<file path="src/rtl/ad396x_mimo_data_interface.sv">
// AD936x CMOS data-port interface: oversampled data_clk, per-slot I/Q (de)serialisation,
// RX sample FIFO, double-buffered TX word and sticky status flags.
module ad396x_mimo_data_interface #(
  parameter int unsigned DATA_WIDTH    = 12,
  parameter int unsigned NUM_CHANNELS  = 1,
  parameter int unsigned RX_FIFO_DEPTH = 4
) (
  input  logic                                 clk,
  input  logic                                 rst,
  output logic [NUM_CHANNELS*DATA_WIDTH-1:0]   bbp_rx_data_i,
  output logic [NUM_CHANNELS*DATA_WIDTH-1:0]   bbp_rx_data_q,
  input  logic                                 bbp_rx_data_ready,
  output logic                                 bbp_rx_data_valid,
  input  logic [NUM_CHANNELS*DATA_WIDTH-1:0]   bbp_tx_data_i,
  input  logic [NUM_CHANNELS*DATA_WIDTH-1:0]   bbp_tx_data_q,
  output logic                                 bbp_tx_data_ready,
  input  logic                                 bbp_tx_data_valid,
  input  logic [DATA_WIDTH-1:0]                ad396x_rx_data,
  input  logic                                 ad396x_rx_frame,
  input  logic                                 ad396x_data_clk,
  output logic                                 ad396x_data_clk_fb,
  output logic [DATA_WIDTH-1:0]                ad396x_tx_data,
  output logic                                 ad396x_tx_frame,
  input  logic                                 clear_status,
  output logic                                 rx_overflow,
  output logic                                 rx_frame_error,
  output logic                                 tx_underflow,
  output logic [$clog2(RX_FIFO_DEPTH+1)-1:0]   rx_fifo_level
);

  localparam int unsigned DW   = DATA_WIDTH;
  localparam int unsigned NC   = NUM_CHANNELS;
  localparam int unsigned S    = 2 * NC;
  localparam int unsigned SW   = $clog2(S);
  localparam int unsigned PW   = $clog2(RX_FIFO_DEPTH);
  localparam int unsigned LW   = $clog2(RX_FIFO_DEPTH + 1);
  localparam int unsigned CHW  = NC * DW;
  localparam int unsigned SMPW = 2 * CHW;

  // Pin synchronisers; rx data/frame share the data_clk latency so slots line up with edges.
  logic          dclk_s1_q, dclk_s2_q, dclk_s3_q;
  logic [DW-1:0] rxd_s1_q, rxd_s2_q;
  logic          rxf_s1_q, rxf_s2_q;
  logic          evt;

  assign evt = dclk_s2_q & ~dclk_s3_q;

  // TX path
  logic [SW-1:0]         tx_slot_q, tx_slot_d;
  logic [S-1:0][DW-1:0]  bbp_tx_slots;
  logic [S-1:0][DW-1:0]  tx_buf_q, tx_buf_d, tx_shadow_q, tx_shadow_d;
  logic                  tx_buf_full_q, tx_buf_full_d, tx_armed_q, tx_armed_d;
  logic                  tx_ready_q, tx_ready_d;
  logic [DW-1:0]         tx_data_q, tx_data_d;
  logic                  tx_frame_q, tx_frame_d;
  logic                  tx_slot0, tx_uf_set;

  assign tx_slot0  = evt && (tx_slot_q == '0);
  assign tx_uf_set = tx_slot0 && !tx_buf_full_q && tx_armed_q;

  always_comb begin
    bbp_tx_slots = '0;
    for (int c = 0; c < int'(NC); c++) begin
      bbp_tx_slots[2*c]   = bbp_tx_data_i[c*DW +: DW];
      bbp_tx_slots[2*c+1] = bbp_tx_data_q[c*DW +: DW];
    end
  end

  always_comb begin
    tx_slot_d     = tx_slot_q;
    tx_buf_d      = tx_buf_q;
    tx_buf_full_d = tx_buf_full_q;
    tx_armed_d    = tx_armed_q;
    tx_shadow_d   = tx_shadow_q;
    tx_data_d     = tx_data_q;
    tx_frame_d    = tx_frame_q;
    tx_ready_d    = tx_slot0;
    if (tx_slot0) begin
      tx_shadow_d   = tx_buf_full_q ? tx_buf_q : '0;
      tx_buf_full_d = 1'b0;
    end
    if (evt) begin
      tx_slot_d  = (tx_slot_q == SW'(S - 1)) ? '0 : tx_slot_q + SW'(1);
      tx_data_d  = tx_shadow_d[tx_slot_q];
      tx_frame_d = tx_slot_q < SW'(NC);
    end
    // The ready pulse trails the slot-0 event, so a load never collides with the buffer hand-off.
    if (tx_ready_q && bbp_tx_data_valid) begin
      tx_buf_d      = bbp_tx_slots;
      tx_buf_full_d = 1'b1;
      tx_armed_d    = 1'b1;
    end
  end

  // RX path
  logic                  rx_aligned_q, rx_aligned_d, rx_prev_q;
  logic [SW-1:0]         rx_slot_q, rx_slot_d;
  logic [S-1:0][DW-1:0]  rx_slots_q, rx_slots_d, rx_full_slots;
  logic                  rx_push, rx_err_set, rx_rise, rx_exp;
  logic [CHW-1:0]        push_i, push_q;

  assign rx_rise = rxf_s2_q & ~rx_prev_q;
  assign rx_exp  = rx_slot_q < SW'(NC);

  always_comb begin
    rx_aligned_d = rx_aligned_q;
    rx_slot_d    = rx_slot_q;
    rx_slots_d   = rx_slots_q;
    rx_push      = 1'b0;
    rx_err_set   = 1'b0;
    if (evt) begin
      if (!rx_aligned_q || (rxf_s2_q != rx_exp)) begin
        rx_err_set = rx_aligned_q;
        if (rx_rise) begin
          rx_aligned_d  = 1'b1;
          rx_slots_d[0] = rxd_s2_q;
          rx_slot_d     = SW'(1);
        end else begin
          rx_aligned_d = 1'b0;
          rx_slot_d    = '0;
        end
      end else begin
        rx_slots_d[rx_slot_q] = rxd_s2_q;
        if (rx_slot_q == SW'(S - 1)) begin
          rx_push   = 1'b1;
          rx_slot_d = '0;
        end else begin
          rx_slot_d = rx_slot_q + SW'(1);
        end
      end
    end
  end

  always_comb begin
    rx_full_slots        = rx_slots_q;
    rx_full_slots[S-1]   = rxd_s2_q;
    push_i               = '0;
    push_q               = '0;
    for (int c = 0; c < int'(NC); c++) begin
      push_i[c*DW +: DW] = rx_full_slots[2*c];
      push_q[c*DW +: DW] = rx_full_slots[2*c+1];
    end
  end

  // RX FIFO
  logic [SMPW-1:0] fifo_q [RX_FIFO_DEPTH];
  logic [PW-1:0]   wr_ptr_q, rd_ptr_q;
  logic [LW-1:0]   level_q, level_d;
  logic            fifo_full, fifo_pop, fifo_wr, fifo_drop;
  logic [SMPW-1:0] head;

  assign fifo_full = level_q == LW'(RX_FIFO_DEPTH);
  assign fifo_pop  = bbp_rx_data_ready && (level_q != '0);
  assign fifo_wr   = rx_push && (!fifo_full || fifo_pop);
  assign fifo_drop = rx_push && fifo_full && !fifo_pop;

  always_comb begin
    case ({fifo_wr, fifo_pop})
      2'b10:   level_d = level_q + LW'(1);
      2'b01:   level_d = level_q - LW'(1);
      default: level_d = level_q;
    endcase
  end

  always_ff @(posedge clk) begin
    if (fifo_wr) fifo_q[wr_ptr_q] <= {push_i, push_q};
  end

  assign head              = fifo_q[rd_ptr_q];
  assign bbp_rx_data_valid = level_q != '0;
  assign bbp_rx_data_i     = bbp_rx_data_valid ? head[SMPW-1 -: CHW] : '0;
  assign bbp_rx_data_q     = bbp_rx_data_valid ? head[CHW-1:0] : '0;
  assign rx_fifo_level     = level_q;

  // Stickies: a set in the same cycle wins over clear_status.
  logic ov_q, fe_q, uf_q;

  always_ff @(posedge clk) begin
    if (rst) begin
      {dclk_s1_q, dclk_s2_q, dclk_s3_q} <= '0;
      {rxd_s1_q, rxd_s2_q, rxf_s1_q, rxf_s2_q} <= '0;
      tx_slot_q     <= '0;
      tx_buf_q      <= '0;
      tx_buf_full_q <= 1'b0;
      tx_armed_q    <= 1'b0;
      tx_shadow_q   <= '0;
      tx_ready_q    <= 1'b0;
      tx_data_q     <= '0;
      tx_frame_q    <= 1'b0;
      rx_aligned_q  <= 1'b0;
      rx_prev_q     <= 1'b0;
      rx_slot_q     <= '0;
      rx_slots_q    <= '0;
      wr_ptr_q      <= '0;
      rd_ptr_q      <= '0;
      level_q       <= '0;
      {ov_q, fe_q, uf_q} <= '0;
    end else begin
      dclk_s1_q     <= ad396x_data_clk;
      dclk_s2_q     <= dclk_s1_q;
      dclk_s3_q     <= dclk_s2_q;
      rxd_s1_q      <= ad396x_rx_data;
      rxd_s2_q      <= rxd_s1_q;
      rxf_s1_q      <= ad396x_rx_frame;
      rxf_s2_q      <= rxf_s1_q;
      tx_slot_q     <= tx_slot_d;
      tx_buf_q      <= tx_buf_d;
      tx_buf_full_q <= tx_buf_full_d;
      tx_armed_q    <= tx_armed_d;
      tx_shadow_q   <= tx_shadow_d;
      tx_ready_q    <= tx_ready_d;
      tx_data_q     <= tx_data_d;
      tx_frame_q    <= tx_frame_d;
      rx_aligned_q  <= rx_aligned_d;
      rx_prev_q     <= evt ? rxf_s2_q : rx_prev_q;
      rx_slot_q     <= rx_slot_d;
      rx_slots_q    <= rx_slots_d;
      wr_ptr_q      <= fifo_wr ? wr_ptr_q + PW'(1) : wr_ptr_q;
      rd_ptr_q      <= fifo_pop ? rd_ptr_q + PW'(1) : rd_ptr_q;
      level_q       <= level_d;
      ov_q          <= fifo_drop  | (ov_q & ~clear_status);
      fe_q          <= rx_err_set | (fe_q & ~clear_status);
      uf_q          <= tx_uf_set  | (uf_q & ~clear_status);
    end
  end

  assign ad396x_data_clk_fb = dclk_s2_q;
  assign ad396x_tx_data     = tx_data_q;
  assign ad396x_tx_frame    = tx_frame_q;
  assign bbp_tx_data_ready  = tx_ready_q;
  assign rx_overflow        = ov_q;
  assign rx_frame_error     = fe_q;
  assign tx_underflow       = uf_q;

endmodule

</file>
<file path="config.mk">
export PLATFORM = asap7
export DESIGN_NAME = ad396x_mimo_data_interface
export DESIGN_NICKNAME = d
export VERILOG_FILES = /design/src/rtl/ad396x_mimo_data_interface.sv
export SDC_FILE = /design/constraint.sdc
export NUM_CORES = 1
export LEC_CHECK = 0
export BUFFER_PORTS_ARGS = -buffer_cell BUFx2_ASAP7_75t_R
export CORE_ASPECT_RATIO = 0.5
export CORE_MARGIN = 0.75
export CORE_UTILIZATION = 30
export CORNER = TC
export CTS_CLUSTER_DIAMETER = 30
export DETAILED_ROUTE_END_ITERATION = 16
export GPL_TIMING_DRIVEN = 0
export SYNTH_ARGS = -nofsm -noshare
export SYNTH_HDL_FRONTEND = slang
export SYNTH_SLANG_ARGS = --single-unit
</file>
<file path="constraint.sdc">
# times in ps, capacitances in fF
create_clock -name clk -period 365 [get_ports clk]
set_input_delay 73 -clock clk [delete_from_list [all_inputs] [get_ports clk]]
set_output_delay 73 -clock clk [all_outputs]
set_load 5 [all_outputs]
</file>
==> results of run 1 <==
cell families after synthesis:
family,after synthesis,share of synthesized area
AOI/OAI and AO/OA,249,0.218
xor gates and xnor gates,2,0.00251
buffers and inverters,175,0.0880
DFF,204,0.466
and+or+nand+nor,317,0.225
timing repair:
item	in CTS	in global routing
setup buffers	8	0
gates resized for setup	48	37
hold endpoints to repair	0	0
setup endpoints to repair	25	24
pin swaps	1	7
state kept, by name (all words and copies together) (netlist names), 2 cells and up, named ones only:
signal          cells
tx_buf_q           24
push_q             12
tx_shadow_q        12
ad396x_tx_data     12
rd_ptr_q            2
push_i             12
fifo_q             96
wr_ptr_q            2
rxd_s1_q           12
rx_fifo_level       3
layout make-up:
cell class,instances,area share
Buffer,83,0.0571
Inverter,92,0.0283
Clock inverter,2,0.00151
Sequential cell,204,0.410
Multi-Input combinational cell,568,0.393
Timing Repair Buffer,94,0.0548
Clock buffer,16,0.0279
Tap cell,133,0.0267
routing by layer:
layer	vias to the layer above	track usage	wire, um
M3	335	0.137	1320
M1	3307	-	-
M5	0	0.0115	70
M2	4616	0.156	1140
M7	-	0	0
M6	0	0	0
M4	88	0.0112	148
power breakdown:
| group | switching (mW) | leakage, nW | total (mW) | internal [mW] |
|---|---|---|---|---|
| Combinational | 0.0262 | 109 | 0.0488 | 0.0225 |
| Clock | 0.228 | 6.45 | 0.461 | 0.233 |
| Sequential | 0.00534 | 44.6 | 0.676 | 0.671 |
| Total | 0.259 | 160 | 1.19 | 0.926 |
final timing paths:
check | start | to | slack, ps | cells past startpoint
max | register | bbp_rx_data_i[7] | 3 | 6
min | ad396x_rx_data[2] | rxd_s1_q[2] | 9 | 2
max reg2reg | rxf_s2_q | fifo_q[1][7] | 41 | 8
min reg2reg | rxd_s1_q[0] | push_q[0] | 40 | 1
worst max-delay path, cell delays in order (launching register included):
cell and delay, ps:
DFFHQNx1 54, BUFx6f 24, BUFx4f 32, NAND2x1 12, OA211x2 36, OA21x2 24
BUFx2 27
layout by cell type, fill, tap and decap left out, types with 3 or more instances in the layout:
master / n
DFFHQNx1: 203
BUFx4f: 10
OA21x2: 89
BUFx2: 114
OR4x1: 4
AND2x2: 58
BUFx8: 3
OR3x1: 40
NOR2x1: 45
AND2x4: 12
BUFx16f: 10
AND3x1: 11
AOI21x1: 53
NAND2x1: 138
BUFx12f: 6
INVx1: 90
AO21x1: 3
OA211x2: 97
OR2x2: 3
BUFx6f: 19
BUFx3: 31
per-stage QoR:
stage	TNS, ps	std cells	utilization	instance area [um^2]
3_3_place_gp	0	1166	0.330	138
4_1_cts	0	1192	0.345	144
2_1_floorplan	0	947	-	128
6_report	0	1192	0.347	145
5_1_grt	-119	1192	0.347	145
3_5_place_dp	0	1166	0.330	138
==> flow_summary_export.csv, run 1 <==
group,metric,value,unit
floorplan,die_x,30.7,um
global_route,grt_pass1_wl,4.14,mm
cells_and_area,area_growth,13.6,%
logic_synthesis,syn_avg_cell_area,0.135,um^2
cells_and_area,fill_cells,1922,
placement,dp_hpwl,1.98,mm
logic_synthesis,syn-cell-area,128,um^2
routing,ant_nets,0,
setup_path,crit_required,292,ps
sta,finalHoldViolCount,0,
sta,finalSetupViolations,0,
logic_synthesis,synthArstFlopShare,0,
placement,post-place-ws,31.6,ps
sta,clock.fmax,2760,MHz
setup_path,crit_type,"register to output pin",
logic_synthesis,synth_cell_types,31,
clock_network,root_buffer,"BUFx8",
global_route,grt_pass1_vias,7866,
floorplan,rows,53,
floorplan,ioPinCount,89,
routing,drt-total-wl,2.68,mm
logic_synthesis,synth_nets,990,
logic_synthesis,ys_ff_latch,204,
sta,period_needed,362,ps
clock_network,cts_tree,"done",
worst_hold_path,hp-class,"input port to register",
clock_network,cts.sinks,204,
logic_synthesis,syn_inst,947,
sta,layout_worst_path_cycle_share,0.992,
power,power_leakage,160,nW
power,finalPower,1.19,mW
cells_and_area,finalNetCount,1098,
outcome,run_status,"finished, final reports clean",
logic_synthesis,seq_area_frac_synth,0.466,
sta,finalMaxSlewViolations,0,
floorplan,dieArea,493,um^2
clock_network,cts_buffers,12,
cells_and_area,layout-drive-gt1-share,0.434,
logic_synthesis,yosys.cell_count.top_type,"DFFHQNx1",
routing,drcViolationCount,0,
cells_and_area,seq_area,59.5,um^2
routing,num_vias,8346,
logic_synthesis,yosys-top-cells-count,"204 x DFFHQNx1, 138 x NAND2x1, 97 x OA211x2",
sta,hold_slack,9.01,ps
placement,io_buffers,86,
global_route,grt_usage,0.0657,
sta,slew_headroom,0.767,
cells_and_area,n_antenna_cell,0,
logic_synthesis,ys_warn_count,1,
routing,dr.first_iter.drc_count,144,
routing,avgRoutedWirePerCell,2.25,um
setup_path,cp_max_fo,10,
floorplan,start_util,0.306,
clock_network,ctsHoldBuffers,0,
floorplan,dieHeight,16.1,um
routing,avgViaCountPerCell,7.00,
power,ir_drop,0.00296,V
power,p_per_area,8180,nW/um^2
clock_network,h-tree-depth,1,
setup_path,arrival,289,ps
logic_synthesis,synth.area.top_cells,"DFFHQNx1 47%, NAND2x1 9.5%, OA211x2 8.9%",
sta,rsz0062_at_grt,"true",
placement,gp_congestion,0.546,
setup_path,endpoint_kind,"output pin",
logic_synthesis,yosys.area.top_type,"DFFHQNx1",
floorplan,core_area,417,um^2
clock_network,insertion_delay,80,ps
clock_network,path_clk_slew,22,ps
run,cap_viol_max_count,0,
logic_synthesis,yosysTopAreaCellShare,0.466,
sta,final.setup_skew,8.27,ps
sta,worst_slew_pin_slew,74.5,ps
sta,setup_ws,2.75,ps
clock_network,ctsLongestPathBuffers,3,
global_route,grt_remaining_overflow,0,
cells_and_area,multiInputGateArea,57.0,um^2
setup_path,start_kind,"register",
global_route,grt_start_max_net_pins,27,
routing,dr.pass1.iters,4,
logic_synthesis,yosys_most_used_dff,"DFFHQNx1",
(Power assumes the default switching activity.)
==> inputs of run 2 (changes only) <==
==> constraint.sdc (replaced) <==
# times in ps, capacitances in fF
create_clock -name clk -period 365 [get_ports clk]
set_input_delay 73 -clock clk [delete_from_list [all_inputs] [get_ports clk]]
set_output_delay 73 -clock clk [all_outputs]
set_load 0.5 [all_outputs]
==> run 2 against run 1 <==
  * Critical path type unchanged
  * Critical endpoint is now bbp_rx_data_q[4]
  * Die area unchanged
  * Power is essentially flat
  * Final area is 0.26% lower
  * Count of clock-buffer cells in the layout unchanged
  * Combinational power down 1%
  * Largest cell class unchanged
  * Worst hold slack lost 1.7 ps
  * Clock power about the same
==> flow_summary_export.csv, run 2 (synthesized netlist as in run 1, its figures left out) <==
group,metric,value,unit
outcome,run_status,"finished, final reports clean",
setup_path,r2r-end,"fifo_q[1][7]",
worst_hold_path,hold_end,"rxd_s1_q[2]",
worst_hold_path,hold_start,"ad396x_rx_data[2]",
clock_network,cts.sinks,204,
sta,finalMaxSlewViolations,0,
clock_network,h-tree-depth,1,
clock_network,cts_buffers,12,
sta,clock.fmax,2790,MHz
setup_path,crit_type,"register to output pin",
setup_path,rr_worst_depth,8,
cells_and_area,finalNetCount,1099,
floorplan,rows,53,
global_route,grt_remaining_overflow,0,
cells_and_area,stdcell_area,145,um^2
cells_and_area,reg.largest.list,"fifo_q: 96 flops, tx_buf_q: 24 flops",
floorplan,start_util,0.306,
routing,dr.pass1.iters,4,
floorplan,core_area,417,um^2
placement,gp_congestion,0.546,
power,ir_drop,0.00297,V
run,cap_viol_max_count,0,
setup_path,endpoint_kind,"output pin",
setup_path,crit_chain,"BUFx6f > BUFx4f > NAND2x1 > OA211x2 > OA21x2 > BUFx2",
cells_and_area,n_antenna_cell,0,
worst_hold_path,hp-class,"input port to register",
setup_path,r2r_start,"rxf_s2_q",
routing,drt-total-wl,2.71,mm
sta,rsz0062_at_grt,"true",
setup_path,crit_required,292,ps
cells_and_area,layout_common_cells,"203 x DFFHQNx1, 138 x NAND2x1, 134 x BUFx2",
routing,ant_nets,0,
sta,slew_headroom,0.764,
setup_path,arrival,285,ps
sta,final.setup_skew,9.21,ps
global_route,grt_start_max_net_pins,27,
routing,avgRoutedWirePerCell,2.27,um
sta,worst_slew_pin_slew,75.5,ps
sta,layout_worst_path_cycle_share,0.982,
cells_and_area,final_common_cell,"DFFHQNx1",
global_route,grt_usage,0.0656,
placement,dp_hpwl,1.98,mm
clock_network,root_buffer,"BUFx8",
routing,drcViolationCount,0,
cells_and_area,area_growth,13.3,%
routing,dr.first_iter.drc_count,155,
floorplan,die_x,30.7,um
setup_path,cp_max_fo,10,
routing,avgViaCountPerCell,7.04,
routing,num_vias,8402,
worst_hold_path,min_path_cells,2,
floorplan,ioPinCount,89,
setup_path,r2r_slack,41,ps
setup_path,start_kind,"register",
clock_network,ctsLongestPathBuffers,3,
setup_path,crit_path_max_incr_delay,54,ps
global_route,grt_pass1_wl,4.13,mm
clock_network,path_clk_slew,24,ps
cells_and_area,largest_reg_flops,96,
cells_and_area,regMostFlops,"fifo_q",
placement,dpl_cell_area,138,um^2
sta,fin_setup_tns,0,ps
floorplan,dieArea,493,um^2
sta,finalHoldViolCount,0,
sta,period_needed,358,ps
setup_path,crit_slowest_cell,"DFFHQNx1",
clock_network,insertion_delay,82,ps
placement,io_buffers,86,
power,p_per_area,8210,nW/um^2
power,power_leakage,159,nW
cells_and_area,layout-drive-gt1-share,0.435,
global_route,grt_pass1_vias,7851,
sta,finalSetupViolations,0,
floorplan,dieHeight,16.1,um
clock_network,cts_tree,"done",
## run 2: layout make-up
| cell class | instances | area [um^2] |
|---|---|---|
| Buffer | 83 | 8.40 |
| Clock buffer | 16 | 4.04 |
| Clock inverter | 2 | 0.219 |
| Fill cell | 1927 | 273 |
| Inverter | 92 | 4.10 |
| Multi-Input combinational cell | 568 | 57.0 |
| Sequential cell | 204 | 59.5 |
| Tap cell | 133 | 3.88 |
| Timing Repair Buffer | 95 | 7.45 |
## run 2: worst max path at each step
stage	end	cells past startpoint	slack, ps
finish	bbp_rx_data_q[4]	6	7
global route	bbp_rx_data_i[7]	6	-3
CTS	bbp_rx_data_q[11]	6	1
detailed placement	fifo_q[3][16]	8	40
global placement	bbp_rx_data_i[1]	6	41
floorplan	fifo_q[0][11]	8	68
## run 2: repair_timing
item | CTS | global route
hold buffers | 0 | 0
gates resized for setup | 25 | 28
endpoints found under the setup margin | 25 | 24
pin swaps | 1 | 2
gates cloned | 0 | 2
setup buffers | 6 | 1
## run 2: per-stage QoR
stage | util | worst slack (ps) | cells | total power [mW] | hold WS [ps]
finish | 0.347 | 6.69 | 1193 | 1.19 | 7.35
global route | 0.347 | -3.20 | 1193 | 1.21 | 6.02
CTS | 0.343 | 1.36 | 1190 | 1.19 | 8.53
detailed placement | 0.330 | 39.8 | 1166 | 0.748 | 49.5
global placement | 0.330 | 40.9 | 1166 | 0.747 | 49.3
floorplan | - | 68.0 | 947 | 0.734 | 48.7
## run 2: power by group
part | internal [mW] | total, mW | switching (mW) | leakage, nW
sequential | 0.671 | 0.676 | 0.00535 | 44.6
combinational | 0.0225 | 0.0481 | 0.0255 | 108
clock | 0.233 | 0.462 | 0.229 | 6.45
## run 2: routing by layer
metal | global-route usage | wire length [um] | share of wire | vias up
M7 | 0 | 0 | 0 | -
M6 | 0 | 0 | 0 | 0
M5 | 0.0115 | 72 | 0.027 | 0
M4 | 0.0112 | 155 | 0.057 | 89
M3 | 0.137 | 1340 | 0.49 | 357
M2 | 0.156 | 1150 | 0.42 | 4647
M1 | - | - | - | 3309
## run 2: worst max-delay path: cells and delay by family (launching register included)
family,cells,cell delay (ps)
flops,1,54
compound gates,2,61
simple gates,1,11
buf+inv,3,78
==> inputs of run 3 (changes only) <==
Settings changed: CORE_ASPECT_RATIO 0.5 to unset.
Clock period 365 ps to 414 ps, I/O delays scaled along.
==> run 3 against run 2 <==
  * Worst hold slack better by 6.6 ps
  * Setup slack gained 8.1 ps
  * Wire length grew 3.5%
  * Cell count increased by 4.7%
  * Combinational power is 7.1% lower
  * Global-route usage increased by 0.37 points
  * Non-clock buffer count grew 9
  * Critical path depth fell by 1
  * Sequential share of layout area is 0.68 points lower
  * Count of clock-buffer cells in the layout increased by 28
  * Via count up 0.50%
  * First-iteration DRC count grew 1.3%
  * Highest routed layer unchanged
==> flow_summary_export.csv, run 3 (synthesized netlist as in run 1, its figures left out) <==
group,metric,value,unit
outcome,run_status,"finished, final reports clean",
routing,dr.pass1.iters,2,
routing,avgRoutedWirePerCell,2.24,um
cells_and_area,final_common_cell,"DFFHQNx1",
clock_network,cts_buffers,26,
cells_and_area,largest_reg_flops,96,
power,power_leakage,157,nW
setup_path,crit_chain,"INVx3 > BUFx3 > OA211x2 > OA21x2 > BUFx2",
placement,post-place-ws,79.9,ps
setup_path,critical-path-top-delay-family,"flip-flops",
sta,slew_headroom,0.771,
routing,dr.first_iter.drc_count,157,
global_route,grt_remaining_overflow,0,
global_route,grt_start_max_net_pins,13,
sta,worst_slew_pin_slew,73.2,ps
routing,num_vias,8444,
worst_hold_path,hp-class,"input port to register",
cells_and_area,layout-drive-gt1-share,0.454,
floorplan,dieHeight,22.1,um
setup_path,endpoint_kind,"output pin",
cells_and_area,regMostFlops,"fifo_q",
clock_network,ctsLongestPathBuffers,3,
routing,ant_nets,0,
clock_network,cts_tree,"done",
setup_path,critPathBufInv,3,
sta,fin_setup_tns,0,ps
setup_path,cp_max_fo,10,
global_route,grt_pass1_vias,7761,
floorplan,ioPinCount,89,
cells_and_area,area_growth,15.2,%
routing,avgViaCountPerCell,6.76,
floorplan,dieArea,489,um^2
global_route,grt_usage,0.0693,
routing,drt-total-wl,2.80,mm
floorplan,start_util,0.302,
setup_path,start_kind,"register",
sta,finalSetupViolations,0,
power,p_per_area,7830,nW/um^2
floorplan,die_x,22.1,um
placement,io_buffers,86,
clock_network,path_clk_slew,15,ps
cells_and_area,layout_common_cells,"203 x DFFHQNx1, 163 x BUFx2, 138 x NAND2x1",
routing,drcViolationCount,0,
clock_network,cts.sinks,204,
setup_path,arrival,316,ps
sta,finalMaxSlewViolations,0,
sta,finalHoldViolCount,0,
power,ir_drop,0.00257,V
setup_path,crit_type,"register to output pin",
floorplan,rows,76,
sta,period_needed,399,ps
sta,final.setup_skew,6.72,ps
run,cap_viol_max_count,0,
setup_path,crit_required,331,ps
placement,dp_hpwl,1.98,mm
clock_network,h-tree-depth,1,
sta,clock.fmax,2500,MHz
setup_path,crit_slowest_cell,"DFFHQNx2",
cells_and_area,n_antenna_cell,0,
clock_network,insertion_delay,99,ps
sta,rsz0062_at_grt,"false",
floorplan,core_area,422,um^2
sta,setup_ws,14.7,ps
global_route,grt_pass1_wl,4.24,mm
placement,gp_congestion,0.542,
setup_path,crit_path_max_incr_delay,74,ps
cells_and_area,reg.largest.list,"fifo_q: 96 flops, tx_buf_q: 24 flops",
cells_and_area,finalNetCount,1122,
sta,layout_worst_path_cycle_share,0.964,
clock_network,root_buffer,"BUFx4",
[run 3: changes by cell type in the layout (fill, tap and decap cells not counted), moves of 3 or more]
cell / previous run / this run
BUFx16f: 10 / 0
BUFx2: 134 / 163
BUFx6f: 12 / 7
BUFx12f: 8 / 4
BUFx8: 3 / 24
BUFx4: 0 / 3
[run 3: tightest hold or removal path: cells and delay by family]
family,cells,cell delay (ps)
AND/OR/NAND/NOR,1,18
buffers and inverters,1,16
AO/OA/AOI/OAI,1,8
[run 3: final cells by class]
cell class	instances	area, um^2
sequential	204	59.5
inverter	92	4.10
tap	152	4.43
buffer	83	7.65
clock buffer	44	6.55
clock inverter	2	0.146
fill	1945	275
timing repair buffer	104	7.64
multi-input combinational	568	57.0
[run 3: repair_timing]
item / in CTS / in global routing
hold buffers: 14 / 0
gates resized for setup: 14 / 14
setup endpoints to repair: 24 / 24
pin swaps: 0 / 1
hold endpoints to repair: 14 / 0
setup buffers: 0 / 4
[run 3: final timing paths]
path / start / endpoint / slack, ps / cells after the start
max: register / bbp_rx_data_i[0] / 15 / 5
min: clear_status / rx_overflow / 14 / 3
max reg2reg: rxf_s2_q / fifo_q[0][22] / 88 / 8
min reg2reg: dclk_s1_q / ad396x_data_clk_fb / 44 / 1
[run 3: power breakdown]
part / internal [mW] / total, mW / switching [mW]
registers: 0.593 / 0.598 / 0.00465
clock network: 0.295 / 0.508 / 0.213
logic: 0.0215 / 0.0447 / 0.0231
[run 3: through the flow]
stage / cell area [um^2] / power (mW) / util / instances / hold slack (ps)
floorplan: 128 / 0.647 / - / 947 / 48.7
global placement: 138 / 0.659 / 0.328 / 1185 / 49.4
detailed placement: 138 / 0.660 / 0.328 / 1185 / 49.3
CTS: 146 / 1.16 / 0.347 / 1245 / 9.21
global route: 147 / 1.18 / 0.348 / 1249 / 5.53
finish: 147 / 1.15 / 0.348 / 1249 / 13.9
[run 3: routing by layer]
layer,up-vias,part of all wire,wire [um],track usage
M5,0,0.021,60,0.0121
M7,-,0,0,0
M3,322,0.47,1310,0.138
M6,0,0,0,0
M4,70,0.069,193,0.0203
M1,3369,-,-,-
M2,4683,0.44,1240,0.167
